`config.mk`:
```
export PLATFORM = ihp-sg13g2
export DESIGN_NAME = mem_access_bridge
export DESIGN_NICKNAME = d
export VERILOG_FILES = /design/src/rtl/mem_access_bridge_pkg.sv /design/src/rtl/mem_access_bridge_byte_lane_aligner.sv /design/src/rtl/mem_access_bridge.sv
export SDC_FILE = /design/constraint.sdc
export NUM_CORES = 1
export LEC_CHECK = 0
export BUFFER_PORTS_ARGS = -buffer_cell sg13g2_buf_2
export CORE_ASPECT_RATIO = 0.5
export CORE_UTILIZATION = 45
export CTS_CLUSTER_SIZE = 7
export DETAILED_ROUTE_END_ITERATION = 6
export PLACE_DENSITY_LB_ADDON = 0.25
export SLEW_MARGIN = 20
export SYNTH_ARGS = -nofsm -noshare
export SYNTH_HDL_FRONTEND = slang
export SYNTH_SLANG_ARGS = --single-unit
```
`constraint.sdc`:
```
create_clock -name clk -period 1.8 [get_ports clk]
set_clock_uncertainty 0.2 [all_clocks]
set_input_delay 0.45 -clock clk [delete_from_list [all_inputs] [get_ports clk]]
set_output_delay 0.45 -clock clk [all_outputs]
set_load 0.01 [all_outputs]
```
`src/rtl/mem_access_bridge_pkg.sv`:
```
// Shared types and widths for the core-to-bus memory access bridge.
package HighLevelControl;

    localparam int unsigned DATA_W = 32;
    localparam int unsigned LANE_W = 4;
    localparam int unsigned OFF_W  = 2;

    typedef enum logic [1:0] {
        IDLE = 2'd0,
        REQ  = 2'd1,
        RSP  = 2'd2,
        DONE = 2'd3
    } memBridgeState;

    typedef enum logic [1:0] {
        CAUSE_NONE       = 2'b00,
        CAUSE_MISALIGNED = 2'b01,
        CAUSE_TIMEOUT    = 2'b10,
        CAUSE_BUS_ERROR  = 2'b11
    } memFaultCause;

    // Lane-aligned request payload held stable while the bus owns it.
    typedef struct packed {
        logic              write;
        logic [LANE_W-1:0] byte_en;
        logic [DATA_W-1:0] wdata;
    } bus_payload_t;

endpackage

```
`src/rtl/mem_access_bridge_byte_lane_aligner.sv`:
```
// Combinational lane shifter: moves core byte lanes onto the bus word and
// bus read data back to a right-justified core value; flags misalignment.
module byte_lane_aligner
    import HighLevelControl::*;
(
    input  logic [OFF_W-1:0]  off,
    input  logic [LANE_W-1:0] byte_en,
    input  logic [DATA_W-1:0] core_wdata,
    input  logic [DATA_W-1:0] bus_rdata,
    output logic [LANE_W-1:0] lane_en,
    output logic [DATA_W-1:0] lane_wdata,
    output logic [DATA_W-1:0] core_rdata,
    output logic              misaligned
);

    logic [2*LANE_W-1:0] lane_wide;
    logic [4:0]          bit_shift;

    always_comb begin
        lane_wide  = {LANE_W'(0), byte_en} << off;
        bit_shift  = {off, 3'b000};
        lane_en    = lane_wide[LANE_W-1:0];
        // Any lane pushed past byte 3, or no lanes at all, cannot be issued.
        misaligned = (lane_wide[2*LANE_W-1:LANE_W] != '0) || (byte_en == '0);
        lane_wdata = core_wdata << bit_shift;
        core_rdata = bus_rdata >> bit_shift;
    end

endmodule

```
`src/rtl/mem_access_bridge.sv`:
```
// Bridge between the core memory port and the data bus: one access at a time,
// with lane alignment, misalignment/timeout/bus-error faults and core stall.
module mem_access_bridge
    import HighLevelControl::*;
#(
    parameter int unsigned BIT_COUNT      = 32,
    parameter int unsigned TIMEOUT_CYCLES = 255
) (
    input  logic                 clk,
    input  logic                 reset,
    input  logic                 MemEn,
    input  logic                 MemWrite,
    input  logic [3:0]           ByteEn,
    input  logic [BIT_COUNT-1:0] MemAdr,
    input  logic [31:0]          MemWriteData,
    output logic [31:0]          MemReadData,
    output logic                 Stall,
    output logic                 Fault,
    output logic [1:0]           FaultCause,
    output logic                 BusValid,
    input  logic                 BusReady,
    output logic                 BusWrite,
    output logic [3:0]           BusByteEn,
    output logic [BIT_COUNT-1:0] BusAdr,
    output logic [31:0]          BusWriteData,
    input  logic                 BusRspValid,
    input  logic [31:0]          BusRspData,
    input  logic                 BusRspError
);

    if (BIT_COUNT != 32 && BIT_COUNT != 64) begin : g_bad_width
        $error("mem_access_bridge: BIT_COUNT must be 32 or 64");
    end
    if (TIMEOUT_CYCLES == 0) begin : g_bad_timeout
        $error("mem_access_bridge: TIMEOUT_CYCLES must be at least 1");
    end

    localparam logic [1:0] S_IDLE = 2'(IDLE);
    localparam logic [1:0] S_REQ  = 2'(REQ);
    localparam logic [1:0] S_RSP  = 2'(RSP);
    localparam logic [1:0] S_DONE = 2'(DONE);

    localparam int unsigned CNT_W    = $clog2(TIMEOUT_CYCLES + 1);
    localparam logic [CNT_W-1:0] CNT_LAST = CNT_W'(TIMEOUT_CYCLES - 1);

    logic [1:0]        state_q, state_n;
    logic [CNT_W-1:0]  cnt_q, cnt_n;
    logic [OFF_W-1:0]  off_q, off_sel;
    logic [1:0]        cause_n;
    logic              latch_req;
    logic              capture_en;
    logic [DATA_W-1:0] capture_data;
    bus_payload_t      req_q;

    logic [LANE_W-1:0] lane_en;
    logic [DATA_W-1:0] lane_wdata;
    logic [DATA_W-1:0] core_rdata;
    logic              misaligned;

    // Live offset while accepting a request, latched offset while reading back.
    assign off_sel = (state_q == S_IDLE) ? MemAdr[1:0] : off_q;

    byte_lane_aligner u_aligner (
        .off        (off_sel),
        .byte_en    (ByteEn),
        .core_wdata (MemWriteData),
        .bus_rdata  (BusRspData),
        .lane_en    (lane_en),
        .lane_wdata (lane_wdata),
        .core_rdata (core_rdata),
        .misaligned (misaligned)
    );

    always_ff @(posedge clk or negedge reset) begin
        if (!reset) begin
            state_q <= S_IDLE;
            cnt_q   <= '0;
        end else begin
            state_q <= state_n;
            cnt_q   <= cnt_n;
        end
    end

    // Next state, fault cause, capture control and core stall.
    always_comb begin
        state_n      = state_q;
        cnt_n        = cnt_q;
        cause_n      = CAUSE_NONE;
        latch_req    = 1'b0;
        capture_en   = 1'b0;
        capture_data = '0;
        Stall        = 1'b0;
        case (state_q)
            S_IDLE: begin
                if (MemEn) begin
                    Stall = 1'b1;
                    if (misaligned) begin
                        state_n = S_DONE;
                        cause_n = CAUSE_MISALIGNED;
                    end else begin
                        state_n   = S_REQ;
                        latch_req = 1'b1;
                        cnt_n     = '0;
                    end
                end
            end
            S_REQ: begin
                Stall = 1'b1;
                if (cnt_q == CNT_LAST) begin
                    state_n    = S_DONE;
                    cause_n    = CAUSE_TIMEOUT;
                    capture_en = 1'b1;
                end else begin
                    cnt_n = cnt_q + CNT_W'(1);
                    if (BusReady) begin
                        state_n = S_RSP;
                    end
                end
            end
            S_RSP: begin
                Stall = 1'b1;
                if (cnt_q == CNT_LAST) begin
                    state_n    = S_DONE;
                    cause_n    = CAUSE_TIMEOUT;
                    capture_en = 1'b1;
                end else begin
                    cnt_n = cnt_q + CNT_W'(1);
                    if (BusRspValid) begin
                        state_n      = S_DONE;
                        capture_en   = 1'b1;
                        capture_data = req_q.write ? '0 : core_rdata;
                        cause_n      = BusRspError ? CAUSE_BUS_ERROR : CAUSE_NONE;
                    end
                end
            end
            S_DONE: begin
                state_n = S_IDLE;
            end
            default: begin
                state_n = S_IDLE;
            end
        endcase
        if (!reset) begin
            Stall = 1'b0;
        end
    end

    // Registered bus request, read data and fault reporting.
    always_ff @(posedge clk or negedge reset) begin
        if (!reset) begin
            req_q       <= '0;
            off_q       <= '0;
            BusAdr      <= '0;
            BusValid    <= 1'b0;
            MemReadData <= '0;
            Fault       <= 1'b0;
            FaultCause  <= 2'b00;
        end else begin
            BusValid   <= (state_n == S_REQ);
            Fault      <= (state_n == S_DONE) && (cause_n != CAUSE_NONE);
            FaultCause <= (state_n == S_DONE) ? cause_n : 2'b00;
            if (latch_req) begin
                req_q.write   <= MemWrite;
                req_q.byte_en <= lane_en;
                req_q.wdata   <= lane_wdata;
                off_q         <= MemAdr[1:0];
                BusAdr        <= {MemAdr[BIT_COUNT-1:2], 2'b00};
            end
            if (capture_en) begin
                MemReadData <= capture_data;
            end
        end
    end

    assign BusWrite     = req_q.write;
    assign BusByteEn    = req_q.byte_en;
    assign BusWriteData = req_q.wdata;

endmodule

```
======== Word level (Yosys, flattened, before mapping) ========
Index checks and enable logic that the tools add are counted.
cells by class
  bitwise gates (word level) .............. 0
  multiplexer cells ....................... 34
  magnitude comparators ................... 0
  shifts and indexed selects .............. 3
  $add $sub $neg .......................... 1
  equality and inequality tests ........... 9
  divide/modulo/power cells ............... 0
  multipliers ............................. 0
  reductions and logical operators ........ 9
operators with widths
  cell                                           number
  two-way mux 32 bit                             4
  left shift 32 x 5 -> 32 bit                    1
  right shift 32 x 5 -> 32 bit                   1
  two-way mux 2 bit                              12
  two-way mux 8 bit                              3
  case mux 8 bit (2 select lines)                1
  two-way mux 1 bit                              10
  adder 8 x 1 -> 8 bit, second input constant    1
  == test 8 bit, second input constant           1
  case mux 2 bit (4 select lines)                1
  left shift 4 x 2 -> 8 bit                      1
  == test 2 bit, second input constant           3
  != test 2 bit, second input constant           3
  case mux 2 bit (3 select lines)                1
  == test 2 x 1 -> 1 bit, second input constant  2
  zero test 4 bit                                1
  case mux 1 bit (2 select lines)                2
  AND reduction 4 bit                            1
  nonzero test 2 bit                             2
  nonzero test 4 bit                             1
  zero test 2 bit                                1
  OR reduction 2 bit                             1
  logical AND 1 bit                              1
  logical OR 1 bit                               1
word-level totals
  bits in latches ......................... 0
  flip-flop bits (word level) ............. 115
  memories kept ........................... 0
  output and inout port bits .............. 106
  RAM bits ................................ 0
  word-level logic and storage cells ...... 67
  bits in read-only memories .............. 0

======== Longest topological paths before layout ========
Gate-level depths: netlist (run 1).
  word-level depth ........................ 10
  depth in mapped cells ................... 9
  depth with buffers taken out ............ 5

======== Cells and area by module ========
A second synthesis (run 1) with hierarchy kept.
second synthesis, totals
  cell total of the unflattened synthesis .. 570
  area total of the unflattened synthesis .. 10973.5 um2
modules (own cells, without submodules)
  module             cells each  area each (um2)  sequential area each (um2)  times used
  mem_access_bridge  375         8801.6           5633.7                      1
  byte_lane_aligner  195         2171.8           0.0                         1

======== Least setup slack after synthesis (run 1) ========
No wires, ideal clock.
  kind .................................... in2reg
  start point ............................. input MemAdr[1]
  end point ............................... register req_q, in the netlist BusWrite
  required time ........................... 1.478 ns
  stages .................................. 8
  path buffers ............................ 3
  arrival ................................. 1.365 ns
  library setup time ...................... 0.122 ns
  slack ................................... 0.113 ns
  cell sequence ........................... buf_2 > nor4_1 > a21o_1 > o21ai_1 > nor3_2 > buf_8 > buf_8 > mux2_1
on the way
  word-level cells in the longest chain between the ends .. 7
RTL lines
  what                       line                                       text
  start, declared            mem_access_bridge.sv:14                    input logic [BIT_COUNT-1:0] MemAdr,
  two-way mux 2 bit          mem_access_bridge.sv:61                    assign off_sel = (state_q == S_IDLE) ? MemAdr[1:0] : off_q;
  left shift 4 x 2 -> 8 bit  mem_access_bridge_byte_lane_aligner.sv:20  lane_wide = {LANE_W'(0), byte_en} << off;
  nonzero test 4 bit         mem_access_bridge_byte_lane_aligner.sv:24  misaligned = (lane_wide[2*LANE_W-1:LANE_W] != '0) || (byte_en == '0);
  logical OR 1 bit           mem_access_bridge_byte_lane_aligner.sv:24
  two-way mux 1 bit          mem_access_bridge.sv:97                    if (misaligned) begin
  two-way mux 1 bit          mem_access_bridge.sv:95                    if (MemEn) begin
  two-way mux 1 bit          mem_access_bridge.sv:93                    case (state_q)
  end, declared              mem_access_bridge.sv:53                    bus_payload_t req_q;
Every way passes these cells.
A chain may end at the register's enable or synchronous reset.

======== Worst setup path in the final report (run 1) ========
  start point ............................. register state_q[1]
  end point ............................... output Stall
on the way
  word-level cells in the longest chain between the ends .. 4
  elaborated cells on any way between the ends .. 6
RTL lines
  what                                                            line                      text
  start, declared                                                 mem_access_bridge.sv:46   logic [1:0] state_q, state_n;
  start signal, assigned                                          mem_access_bridge.sv:79   state_q <= state_n;
  == test 2 bit / == test 2 x 1 -> 1 bit (equally long branches)  mem_access_bridge.sv:93
  OR reduction 2 bit (no source line)                             --
  case mux 1 bit (2 select lines) (*)                             mem_access_bridge.sv:93
  two-way mux 1 bit (*)                                           mem_access_bridge.sv:143  if (!reset) begin
  end, declared                                                   mem_access_bridge.sv:17   output logic Stall,
Every way passes the cells marked *; elsewhere a longest branch is shown, timed or not.

==> results of run 1 <==
[cell usage in the layout, fill, tap and decap left out]
cell and n:
a21o_1 28, a21oi_1 13, a21oi_2 1, a221oi_1 2
a22oi_1 18, and2_1 26, and3_1 10, and4_1 2
buf_1 51, buf_16 16, buf_2 232, buf_4 5
buf_8 41, dfrbpq_1 114, dfrbpq_2 1, inv_1 35
mux2_1 119, mux4_1 8, nand2_1 38, nand2_2 1
nand3_1 4, nand3b_1 3, nand4_1 4, nor2_1 5
nor2_2 4, nor3_1 3, nor3_2 2, nor4_1 3
nor4_2 1, o21ai_1 24, or2_1 4, or2_2 1
or3_1 1, or4_1 1, tielo 2, xnor2_1 1
xor2_1 1
[critical path, stage by stage (launching register included)]
cell and delay, ns:
dfrbpq_2 0.21, or2_2 0.15, buf_2 0.11, nor2_1 0.10, nor2_1 0.06, buf_2 0.08
[stage by stage]
| step | hold WS (ns) | TNS [ns] | area (um2) | std cells | utilization [%] |
|---|---|---|---|---|---|
| 6_report | 0.0712 | 0 | 14600 | 825 | 63.2 |
| 5_1_grt | 0.0399 | 0 | 14600 | 825 | 63.2 |
| 4_1_cts | 0.0472 | 0 | 14600 | 825 | 63.1 |
| 3_5_place_dp | 0.0789 | -2.23 | 13000 | 762 | 56.3 |
| 3_3_place_gp | 0.0727 | -0.225 | 13000 | 762 | 56.3 |
| 2_1_floorplan | 0.0877 | 0 | 10700 | 504 | - |
[repair_timing]
action	in CTS	in global routing
setup endpoints to repair	1	57
setup buffers	1	0
pin swaps	1	1
gates cloned	0	0
gates resized for setup	2	4
[cell families after synthesis]
group / count (synthesis) / share of synthesized area [%]
multiplexers: 127 / 23.0
flip-flops: 115 / 52.6
AND/OR/NAND/NOR: 113 / 9.93
AO/OA/AOI/OAI: 86 / 8.68
buffers and inverters: 59 / 5.45
XOR/XNOR: 2 / 0.271
other: 1 / 0.0678
[routing by layer]
metal	vias up	global-route usage (%)	share of wire, %
Metal5	-	0	0
Metal4	0	0	1.5
Metal3	55	13.8	41
Metal2	2253	23.8	57
Metal1	2528	-	-
[registers in the layout, indices dropped and copies added, names as in the netlist]
register / count
BusAdr: 30
BusByteEn: 4
FaultCause: 2
BusWrite: 1
state_q: 2
off_q: 2
BusValid: 1
cnt_q: 8
MemReadData: 32
Fault: 1
BusWriteData: 32
[layout make-up]
cell class	instances	area (um2)	area share [%]
clock inverter	13	70.8	0.486
clock buffer	49	1500	10.3
multi-input combinational	328	4490	30.8
tie	2	14.5	0.0996
timing repair buffer	296	2740	18.8
sequential	115	5640	38.7
inverter	22	120	0.822
[worst min-delay path by stage]
stage                                  end                         from
5_1_grt             BusAdr[23]$_DFFE_PN0P_                   MemAdr[23]
4_1_cts             BusAdr[21]$_DFFE_PN0P_                   MemAdr[21]
3_3_place_gp   MemReadData[11]$_DFFE_PN0P_  MemReadData[11]$_DFFE_PN0P_
6_report             BusAdr[5]$_DFFE_PN0P_                    MemAdr[5]
3_5_place_dp    MemReadData[9]$_DFFE_PN0P_   MemReadData[9]$_DFFE_PN0P_
2_1_floorplan  MemReadData[10]$_DFFE_PN0P_  MemReadData[10]$_DFFE_PN0P_
[power by group through the flow]
stage	logic [W]	registers, W	clock network (W)
5_1_grt	0.00486	0.00566	0.00390
6_report	0.00447	0.00554	0.00372
2_1_floorplan	0.00268	0.00563	0
3_5_place_dp	0.00448	0.00556	0
3_3_place_gp	0.00441	0.00556	0
4_1_cts	0.00451	0.00555	0.00374
==> metrics.yaml, run 1 <==
clk_path_buf_depth: 3
rr_startpoint: "state_q[1]$_DFF_PN0_"
worst_pin_slew_ns: 0.320
power.total_w: 0.0137
vdd_drop_max_mv: 13.7
synth_seq_cells: 115
syn_area_um2: 10700
worstPathArrival_ns: 1.08
ys.warnings.count: 1
h-tree-depth: 5
die_h_um: 144
fmax_ghz: 0.579
cts_root_buf: "buf_8"
criticalPathCategory: "reg -> out"
post-place-ws_ns: -0.0708
endpoint: "Stall"
worstRegToRegCells: 8
finalHoldViolations: 0
drive_above_1_share_pct: 37.0
synthesis.area_per_instance_um2: 21.3
wl_um: 25400
violations: "fanout limit"
relSlewSlack_pct: 87.2
grt.overflow.total: 0
wl_metal4_um: 377
end_kind: "output port"
taps: 0
final_nets: 921
first_global_vias: 5228
critPathRequiredTime_ns: 1.15
grt_max_degree: 17
vias_per_cell: 5.86
drtAntennaViolNets: 0
dr_wl_metal3_um: 10400
via_count: 4836
synth_common_cells: "mux2_1 (119), dfrbpq_1 (115), nand2_1 (38)"
gp_congestion: 0.531
whs_path_depth: 2
first_pass_iters: 4
r2r-end: "BusAdr[9]$_DFFE_PN0P_"
synth_top_area_share_pct: 52.6
swShare_pct: 25.5
ctsHoldBuffers: 0
cts_tree: "built"
setup_viol_count_final: 0
die_w_um: 253
synth_top_area_cell: "dfrbpq_1"
slew_violations: 0
fin_crit_ns: 1.73
cts_sinks: 115
status: "complete, but fails checks"
intPower_w: 0.0102
numCtsBuffers: 49
fin_ws_ns: 0.0741
ys_top_cells_by_area: "dfrbpq_1 (53%), mux2_1 (20%), a21o_1 (3.3%), mux4_1 (2.8%), nand2_1 (2.6%)"
synth-main-ff-cell: "dfrbpq_1"
grt_usage_pct: 9.12
holdCritPathClass: "in -> reg"
ios: 213
synth_cells: 503
worst_setup_path_start_kind: "flip-flop"
synth_seq_area_share_pct: 52.6
rows: 28
drt_iter0_drc: 258
io_buffers: 210
area_growth_pct: 36.0
power_frac_clock_pct: 27.1
p_leak_nw: 658
seqPwrFrac_pct: 40.4
core-area_um2: 23100
wl_per_cell_um: 30.8
metal2_length_um: 14600
combPwrFrac_pct: 32.6
drc_errors: 0
antenna_found_initial: 0
fin_crit_sh_pct: 95.9
grt_pass1_wl_um: 38500
drv_fanout: 1
num_antenna_cells: 0
initial_core_util_pct: 46.4
clk_pin_slew_worst_paths_ns: 0.02
num-fill-cells: 1133
powerDensity_nw_per_um2: 943
path_max_fanout: 6
r2r_slack_ns: 0.11
worstSetupStartpoint: "state_q[1]$_DFF_PN0_"
yosysMostFrequentCell: "mux2_1"
dp_hpwl_um: 19900
worstSkewPairLatency_ns: 0.37
rsz0062_at_grt: "no"
synth_cell_type_count: 34
max_cap_viol_count: 0
p_sw_w: 0.00351
die_area_um2: 36500
Note: power is estimated with default switching activity, not from simulation.
==> run 2: changes to the inputs <==
--- a/config.mk
+++ b/config.mk
@@ -6,8 +6,10 @@
 export NUM_CORES = 1
 export LEC_CHECK = 0
 export BUFFER_PORTS_ARGS = -buffer_cell sg13g2_buf_2
+export CELL_PAD_IN_SITES_DETAIL_PLACEMENT = 1
+export CELL_PAD_IN_SITES_GLOBAL_PLACEMENT = 2
 export CORE_ASPECT_RATIO = 0.5
-export CORE_UTILIZATION = 45
+export CORE_UTILIZATION = 32
 export CTS_CLUSTER_SIZE = 7
 export DETAILED_ROUTE_END_ITERATION = 6
 export PLACE_DENSITY_LB_ADDON = 0.25
==> constraint.sdc (replaced) <==
create_clock -name clk -period 1.45 [get_ports clk]
set_clock_uncertainty 0.2 [all_clocks]
set_input_delay 0.3625 -clock clk [delete_from_list [all_inputs] [get_ports clk]]
set_output_delay 0.3625 -clock clk [all_outputs]
set_load 0.01 [all_outputs]
==> run 2 against run 1 <==
Count of clock-buffer cells in the layout did not move. Final area rose by 16%. Power rose by 37%. Global-route usage fell by 1.0 points. Sequential power rose by 23%. Combinational power rose by 66%. Routed wire length rose by 21%. The run ends with fanout limit, setup timing unresolved. Register-to-register slack got worse by 0.28 ns. Worst setup slack got worse by 0.24 ns.
==> metrics.yaml, run 2 (synthesis results as in run 1) <==
area_growth_pct: 58.0
drtAntennaViolNets: 0  # unchanged
relSlewSlack_pct: 90.2  # +3.0 points
final_nets: 1040  # +13%
grt_usage_pct: 8.09  # -1.0 points
status: "complete, but fails checks"
critPathBufInv: 4  # +2
io_buffers: 210  # unchanged
worstPathArrival_ns: 1.66  # +0.58 ns
worst_pin_slew_ns: 0.245  # -0.0749 ns
clk_pin_slew_worst_paths_ns: 0.02  # about the same
criticalPathCategory: "reg -> reg"
first_pass_iters: 4  # unchanged
numCtsBuffers: 49  # unchanged
max_stage_delay_ns: 0.19  # -0.02 ns
via_count: 5265  # +8.9%
fmax_ghz: 0.618
holdCritPathClass: "in -> reg"
worstPathCellList: "buf_2 > nor4_2 > a21o_1 > o21ai_1 > nor3_2 > buf_8 > buf_16 > buf_16 > mux2_1"
violations: "fanout limit, setup timing"
grt.overflow.total: 0  # unchanged
antenna_found_initial: 0  # unchanged
h-tree-depth: 5  # unchanged
final_common_cell: "buf_2"
max_cap_viol_count: 0  # unchanged
power_frac_clock_pct: 24.5  # -2.6 points
first_global_vias: 5804  # +11%
ios: 213  # unchanged
num-fill-cells: 2032  # +79%
die_h_um: 164  # +14%
holdWs_ns: 0.0425  # -0.0287 ns
core-area_um2: 32200  # +40%
crit_slowest_cell: "dfrbpq_2"
intPower_w: 0.0141  # +38%
drive_above_1_share_pct: 38.8  # +1.8 points
critPathRequiredTime_ns: 1.49  # +0.34 ns
wl_um: 30600  # +21%
cts_tree: "built"
post-place-ws_ns: -0.306  # -0.235 ns
utilization_pct: 52.5  # -11 points
cts_sinks: 115  # unchanged
rsz0062_at_grt: "yes"
seqPwrFrac_pct: 36.2  # -4.2 points
powerDensity_nw_per_um2: 1120  # +18%
path_delay_family: "buffers and inverters"
wl_per_cell_um: 32.4  # +5.3%
power.total_w: 0.0189  # +37%
cts_root_buf: "buf_8"
gp_congestion: 0.527  # -0.79%
drt_iter0_drc: 265  # +2.7%
p_leak_nw: 1040  # +58%
finalHoldViolations: 0  # unchanged
drv_fanout: 1  # unchanged
worstSkewPairLatency_ns: 0.36  # about the same
dp_hpwl_um: 22600  # +14%
fin_crit_ns: 1.62
fin_ws_ns: -0.168  # -0.242 ns
fin_crit_sh_pct: 112
path_max_fanout: 7  # +1
die_area_um2: 48300  # +32%
cpMostUsedCell: "buf_16"
taps: 0  # unchanged
final_cell_mix: "buf_2 (235), mux2_1 (118), dfrbpq_1 (113)"
vdd_drop_max_mv: 27.8  # +100%
worst_setup_path_start_kind: "flip-flop"
grt_pass1_wl_um: 44300  # +15%
setup_viol_count_final: 113  # +113
grt_max_degree: 17  # unchanged
drc_errors: 0  # unchanged
p_sw_w: 0.00480  # +37%
num_antenna_cells: 0  # unchanged
initial_core_util_pct: 33.3  # -13 points
end_kind: "flip-flop"
clk_path_buf_depth: 3  # unchanged
slew_violations: 0  # unchanged
swShare_pct: 25.4  # -0.12 points
combPwrFrac_pct: 39.2  # +6.6 points
vias_per_cell: 5.58  # -4.9%
rows: 33  # +18%
die_w_um: 294  # +16%
-- run 2: cell count changes in the layout (fill, tap and decap cells not counted), moves of 2 or more --
cell / previous run / this run
nand2_2: 1 / 3
nor2_2: 4 / 6
buf_16: 16 / 31
buf_4: 5 / 11
buf_8: 41 / 68
buf_2: 232 / 235
nor2_1: 5 / 3
inv_1: 35 / 33
buf_1: 51 / 77
nand2_1: 38 / 36
dlygate4sd3_1: 0 / 42
-- run 2: worst min-delay path: stages --
cell and delay, ns:
buf_2 0.07, a22oi_1 0.08, o21ai_1 0.06
-- run 2: worst paths after layout --
check,startpoint,end,slack [ns],cells past startpoint
hold / removal,BusRspData[17],MemReadData[9]$_DFFE_PN0P_,0.04,3
setup reg to reg,state_q[0]$_DFF_PN0_,BusWriteData[19]$_DFFE_PN0P_,-0.17,9
hold reg to reg,MemReadData[9]$_DFFE_PN0P_,MemReadData[9]$_DFFE_PN0P_,0.08,2
setup / recovery,state_q[0]$_DFF_PN0_,BusWriteData[19]$_DFFE_PN0P_,-0.17,9
max in group asynchronous,reset,MemReadData[2]$_DFFE_PN0P_,0.53,4
min in group asynchronous,reset,BusAdr[14]$_DFFE_PN0P_,0.13,2
-- run 2: stage by stage --
| stage | instance area (um2) | TNS [ns] | std cells |
|---|---|---|---|
| floorplan | 10900 | -7.65 | 504 |
| global placement | 13800 | -22.90 | 803 |
| detailed placement | 13800 | -24.98 | 803 |
| CTS | 16500 | -7.81 | 926 |
| global route | 16900 | -21.59 | 944 |
| finish | 16900 | -12.34 | 944 |
-- run 2: timing repair --
| action | CTS | global route |
|---|---|---|
| pin swaps | 12 | 47 |
| setup buffers | 20 | 22 |
| setup endpoints to repair | 100 | 114 |
| endpoints found under the hold margin | 42 | 0 |
| resized for setup | 38 | 27 |
| hold buffers | 42 | 0 |
-- run 2: layout make-up --
type                    instances  area, um2  area share [%]
flip-flops and latches        115       5640            33.3
repair buffers                415       5040            29.8
tie cells                       2       14.5          0.0858
clock inverters                13       70.8           0.418
multi-input cells             328       4530            26.8
inverters                      22        127           0.751
clock buffers                  49       1500            8.89
-- run 2: layer usage --
layer	GRT usage, %	part of all wire, %	routed length, um
Metal2	22.1	61	18800
Metal3	11.5	37	11500
Metal4	0	1.2	365
Metal5	0	0	0
-- run 2: power by group through the flow --
| stage | logic [W] | registers, W | clock network (W) |
|---|---|---|---|
| after floorplan | 0.00343 | 0.00699 | 0 |
| after global placement | 0.00616 | 0.00684 | 0 |
| after detailed placement | 0.00624 | 0.00685 | 0 |
| after CTS | 0.00686 | 0.00685 | 0.00467 |
| after global routing | 0.00798 | 0.00696 | 0.00488 |
| final | 0.00741 | 0.00683 | 0.00463 |
==> run 3: changes to the inputs <==
--- a/config.mk
+++ b/config.mk
@@ -10,6 +10,7 @@
 export CELL_PAD_IN_SITES_GLOBAL_PLACEMENT = 2
 export CORE_ASPECT_RATIO = 0.5
 export CORE_UTILIZATION = 32
+export CTS_BUF_LIST = sg13g2_buf_2
 export CTS_CLUSTER_SIZE = 7
 export DETAILED_ROUTE_END_ITERATION = 6
 export PLACE_DENSITY_LB_ADDON = 0.25
==> run 3 against run 2 <==
The flow still finishes with violations (fanout limit, setup timing). Sequential share of layout area is 1.7 points higher. Combinational power shrank 2%. Register-to-register slack is essentially flat. First-iteration DRC count rose by 17%.
==> metrics.yaml, run 3 (synthesis results as in run 1) <==
vdd_drop_max_mv: 14.9  # -46%
drtAntennaViolNets: 0  # unchanged
slew_violations: 0  # unchanged
drc_errors: 0  # unchanged
ios: 213  # unchanged
worstHoldStart: "MemWriteData[11]"
initial_core_util_pct: 33.3  # unchanged
cts_root_buf: "buf_2"
seqCellArea_um2: 5640  # unchanged
fin_crit_ns: 1.64  # +0.0249 ns
vias_per_cell: 5.55  # -0.50%
drive_above_1_share_pct: 37.5  # -1.2 points
p_leak_nw: 1060  # +2.3%
holdCritPathClass: "in -> reg"
status: "complete, but fails checks"
finalHoldViolations: 0  # unchanged
dr_wl_metal3_um: 11500  # +0.73%
critPathRequiredTime_ns: 0.89  # -0.60 ns
drv_fanout: 1  # unchanged
cts_sinks: 115  # unchanged
final_common_cell: "buf_2"
h-tree-depth: 5  # unchanged
die_h_um: 164  # unchanged
gp_congestion: 0.527  # unchanged
violations: "fanout limit, setup timing"
rr_startpoint: "state_q[1]$_DFF_PN0_"
powerDensity_nw_per_um2: 973  # -13%
fmax_ghz: 0.609  # -1.5%
grt.overflow.total: 0  # unchanged
setup_viol_count_final: 102  # -9.7%
wl_metal4_um: 380  # +4.1%
clk_pin_slew_worst_paths_ns: 0.05  # +0.03 ns
worstSetupStartpoint: "state_q[1]$_DFF_PN0_"
first_pass_iters: 4  # unchanged
via_count: 5322  # +1.1%
fin_area_um2: 16100  # -4.9%
drt_iter0_drc: 311  # +17%
hold_path_end: "BusWriteData[11]$_DFFE_PN0P_"
final_nets: 1055  # +1.4%
area_growth_pct: 50.3
whs_path_depth: 4  # +1
die_area_um2: 48300  # unchanged
numCtsBuffers: 49  # unchanged
worstRegToRegCells: 10  # +1
rows: 33  # unchanged
wl_per_cell_um: 31.4  # -3.2%
core-area_um2: 32200  # unchanged
grt_usage_pct: 8.00  # -0.090 points
power.total_w: 0.0157  # -17%
final_cell_mix: "buf_2 (281), mux2_1 (117), dfrbpq_1 (113)"
place_area_um2: 13800  # unchanged
worstSkewPairLatency_ns: 0.42  # +0.06 ns
r2r-end: "BusByteEn[0]$_DFFE_PN0P_"
rsz0062_at_grt: "yes"
io_buffers: 210  # unchanged
dp_hpwl_um: 22600  # unchanged
max_cap_viol_count: 0  # unchanged
clk_path_buf_depth: 3  # unchanged
wl_um: 30100  # -1.7%
relSlewSlack_pct: 90.2  # about the same
r2r_slack_ns: -0.18  # about the same
fin_crit_sh_pct: 113  # +1.7 points
grt_max_degree: 17  # unchanged
grt_pass1_wl_um: 44000  # -0.68%
path_max_fanout: 3  # -4
first_global_vias: 5842  # +0.65%
taps: 0  # unchanged
antenna_found_initial: 0  # unchanged
multiInputGateArea_um2: 4520  # -0.12%
worst_setup_path_start_kind: "flip-flop"
worstPathArrival_ns: 1.08  # -0.58 ns
cts_tree: "built"
die_w_um: 294  # unchanged
num-fill-cells: 2091  # +2.9%
worst_pin_slew_ns: 0.245  # -0.000533 ns
metal2_length_um: 18200  # -3.3%
fin_ws_ns: -0.193  # -0.0249 ns
end_kind: "output port"
num_antenna_cells: 0  # unchanged
criticalPathCategory: "reg -> out"
run 3: cell types whose count changed in the layout (fill, tap and decap cells not counted):
| cell | previous run | this run |
|---|---|---|
| nand2_2 | 3 | 1 |
| mux2_1 | 118 | 117 |
| buf_1 | 77 | 78 |
| nand2_1 | 36 | 38 |
| dlygate4sd3_1 | 42 | 61 |
| buf_8 | 68 | 33 |
| buf_16 | 31 | 15 |
| mux2_2 | 1 | 2 |
| buf_2 | 235 | 281 |
run 3: critical path, stage by stage (launching register included):
cell and delay (ns):
dfrbpq_2 0.21, or2_1 0.11, buf_2 0.09, buf_8 0.07
nor2_2 0.06, nor2_2 0.04, buf_2 0.08
run 3: how the worst max path moves through the flow:
stage                                         endpoint  slack, ns  depth (start not counted)
after detailed placement  BusWriteData[31]$_DFFE_PN0P_      -0.31                          8
after global routing                             Stall      -0.32                          6
final                                            Stall      -0.19                          6
after CTS                                        Stall      -0.24                          6
after global placement           BusAdr[2]$_DFFE_PN0P_      -0.27                          8
after floorplan           BusWriteData[10]$_DFFE_PN0P_      -0.11                          9
run 3: through the flow:
stage	instances	hold slack [ns]	setup WS [ns]	utilization, %	setup TNS [ns]
after CTS	937	0.00200	-0.235	48.7	-13.24
after global routing	959	0.000648	-0.316	50.0	-21.09
final	959	0.0531	-0.193	50.0	-11.82
after detailed placement	803	0.0794	-0.306	42.7	-24.98
after floorplan	504	0.0877	-0.110	-	-7.65
after global placement	803	0.0736	-0.273	42.7	-22.90
run 3: power by group:
group	internal [W]	switching, W	total [W]
registers	0.00629	0.000503	0.00680
clock network	0.000689	0.000916	0.00161
logic	0.00438	0.00288	0.00727
total	0.0114	0.00430	0.0157
run 3: cell type report:
type,instances,area share (%)
clock inverters,13,0.439
clock buffers,49,2.76
multi-input cells,328,28.1
tie cells,2,0.0902
flip-flops and latches,115,35.0
inverters,22,0.789
repair buffers,430,32.8
run 3: routing by layer:
metal | vias to the layer above | GRT usage (%) | share of wire (%)
Metal1 | 2781 | - | -
Metal2 | 2489 | 21.6 | 60
Metal3 | 52 | 11.4 | 38
Metal4 | 0 | 0.110 | 1.3
Metal5 | - | 0 | 0
run 3: what timing repair did:
action                                  4_1_cts  5_1_grt
gates resized for setup                      48       15
pin swaps                                    27       14
endpoints found under the hold margin        52       12
hold buffers                                 50       11
endpoints found under the setup margin       99      107
setup buffers                                22       13
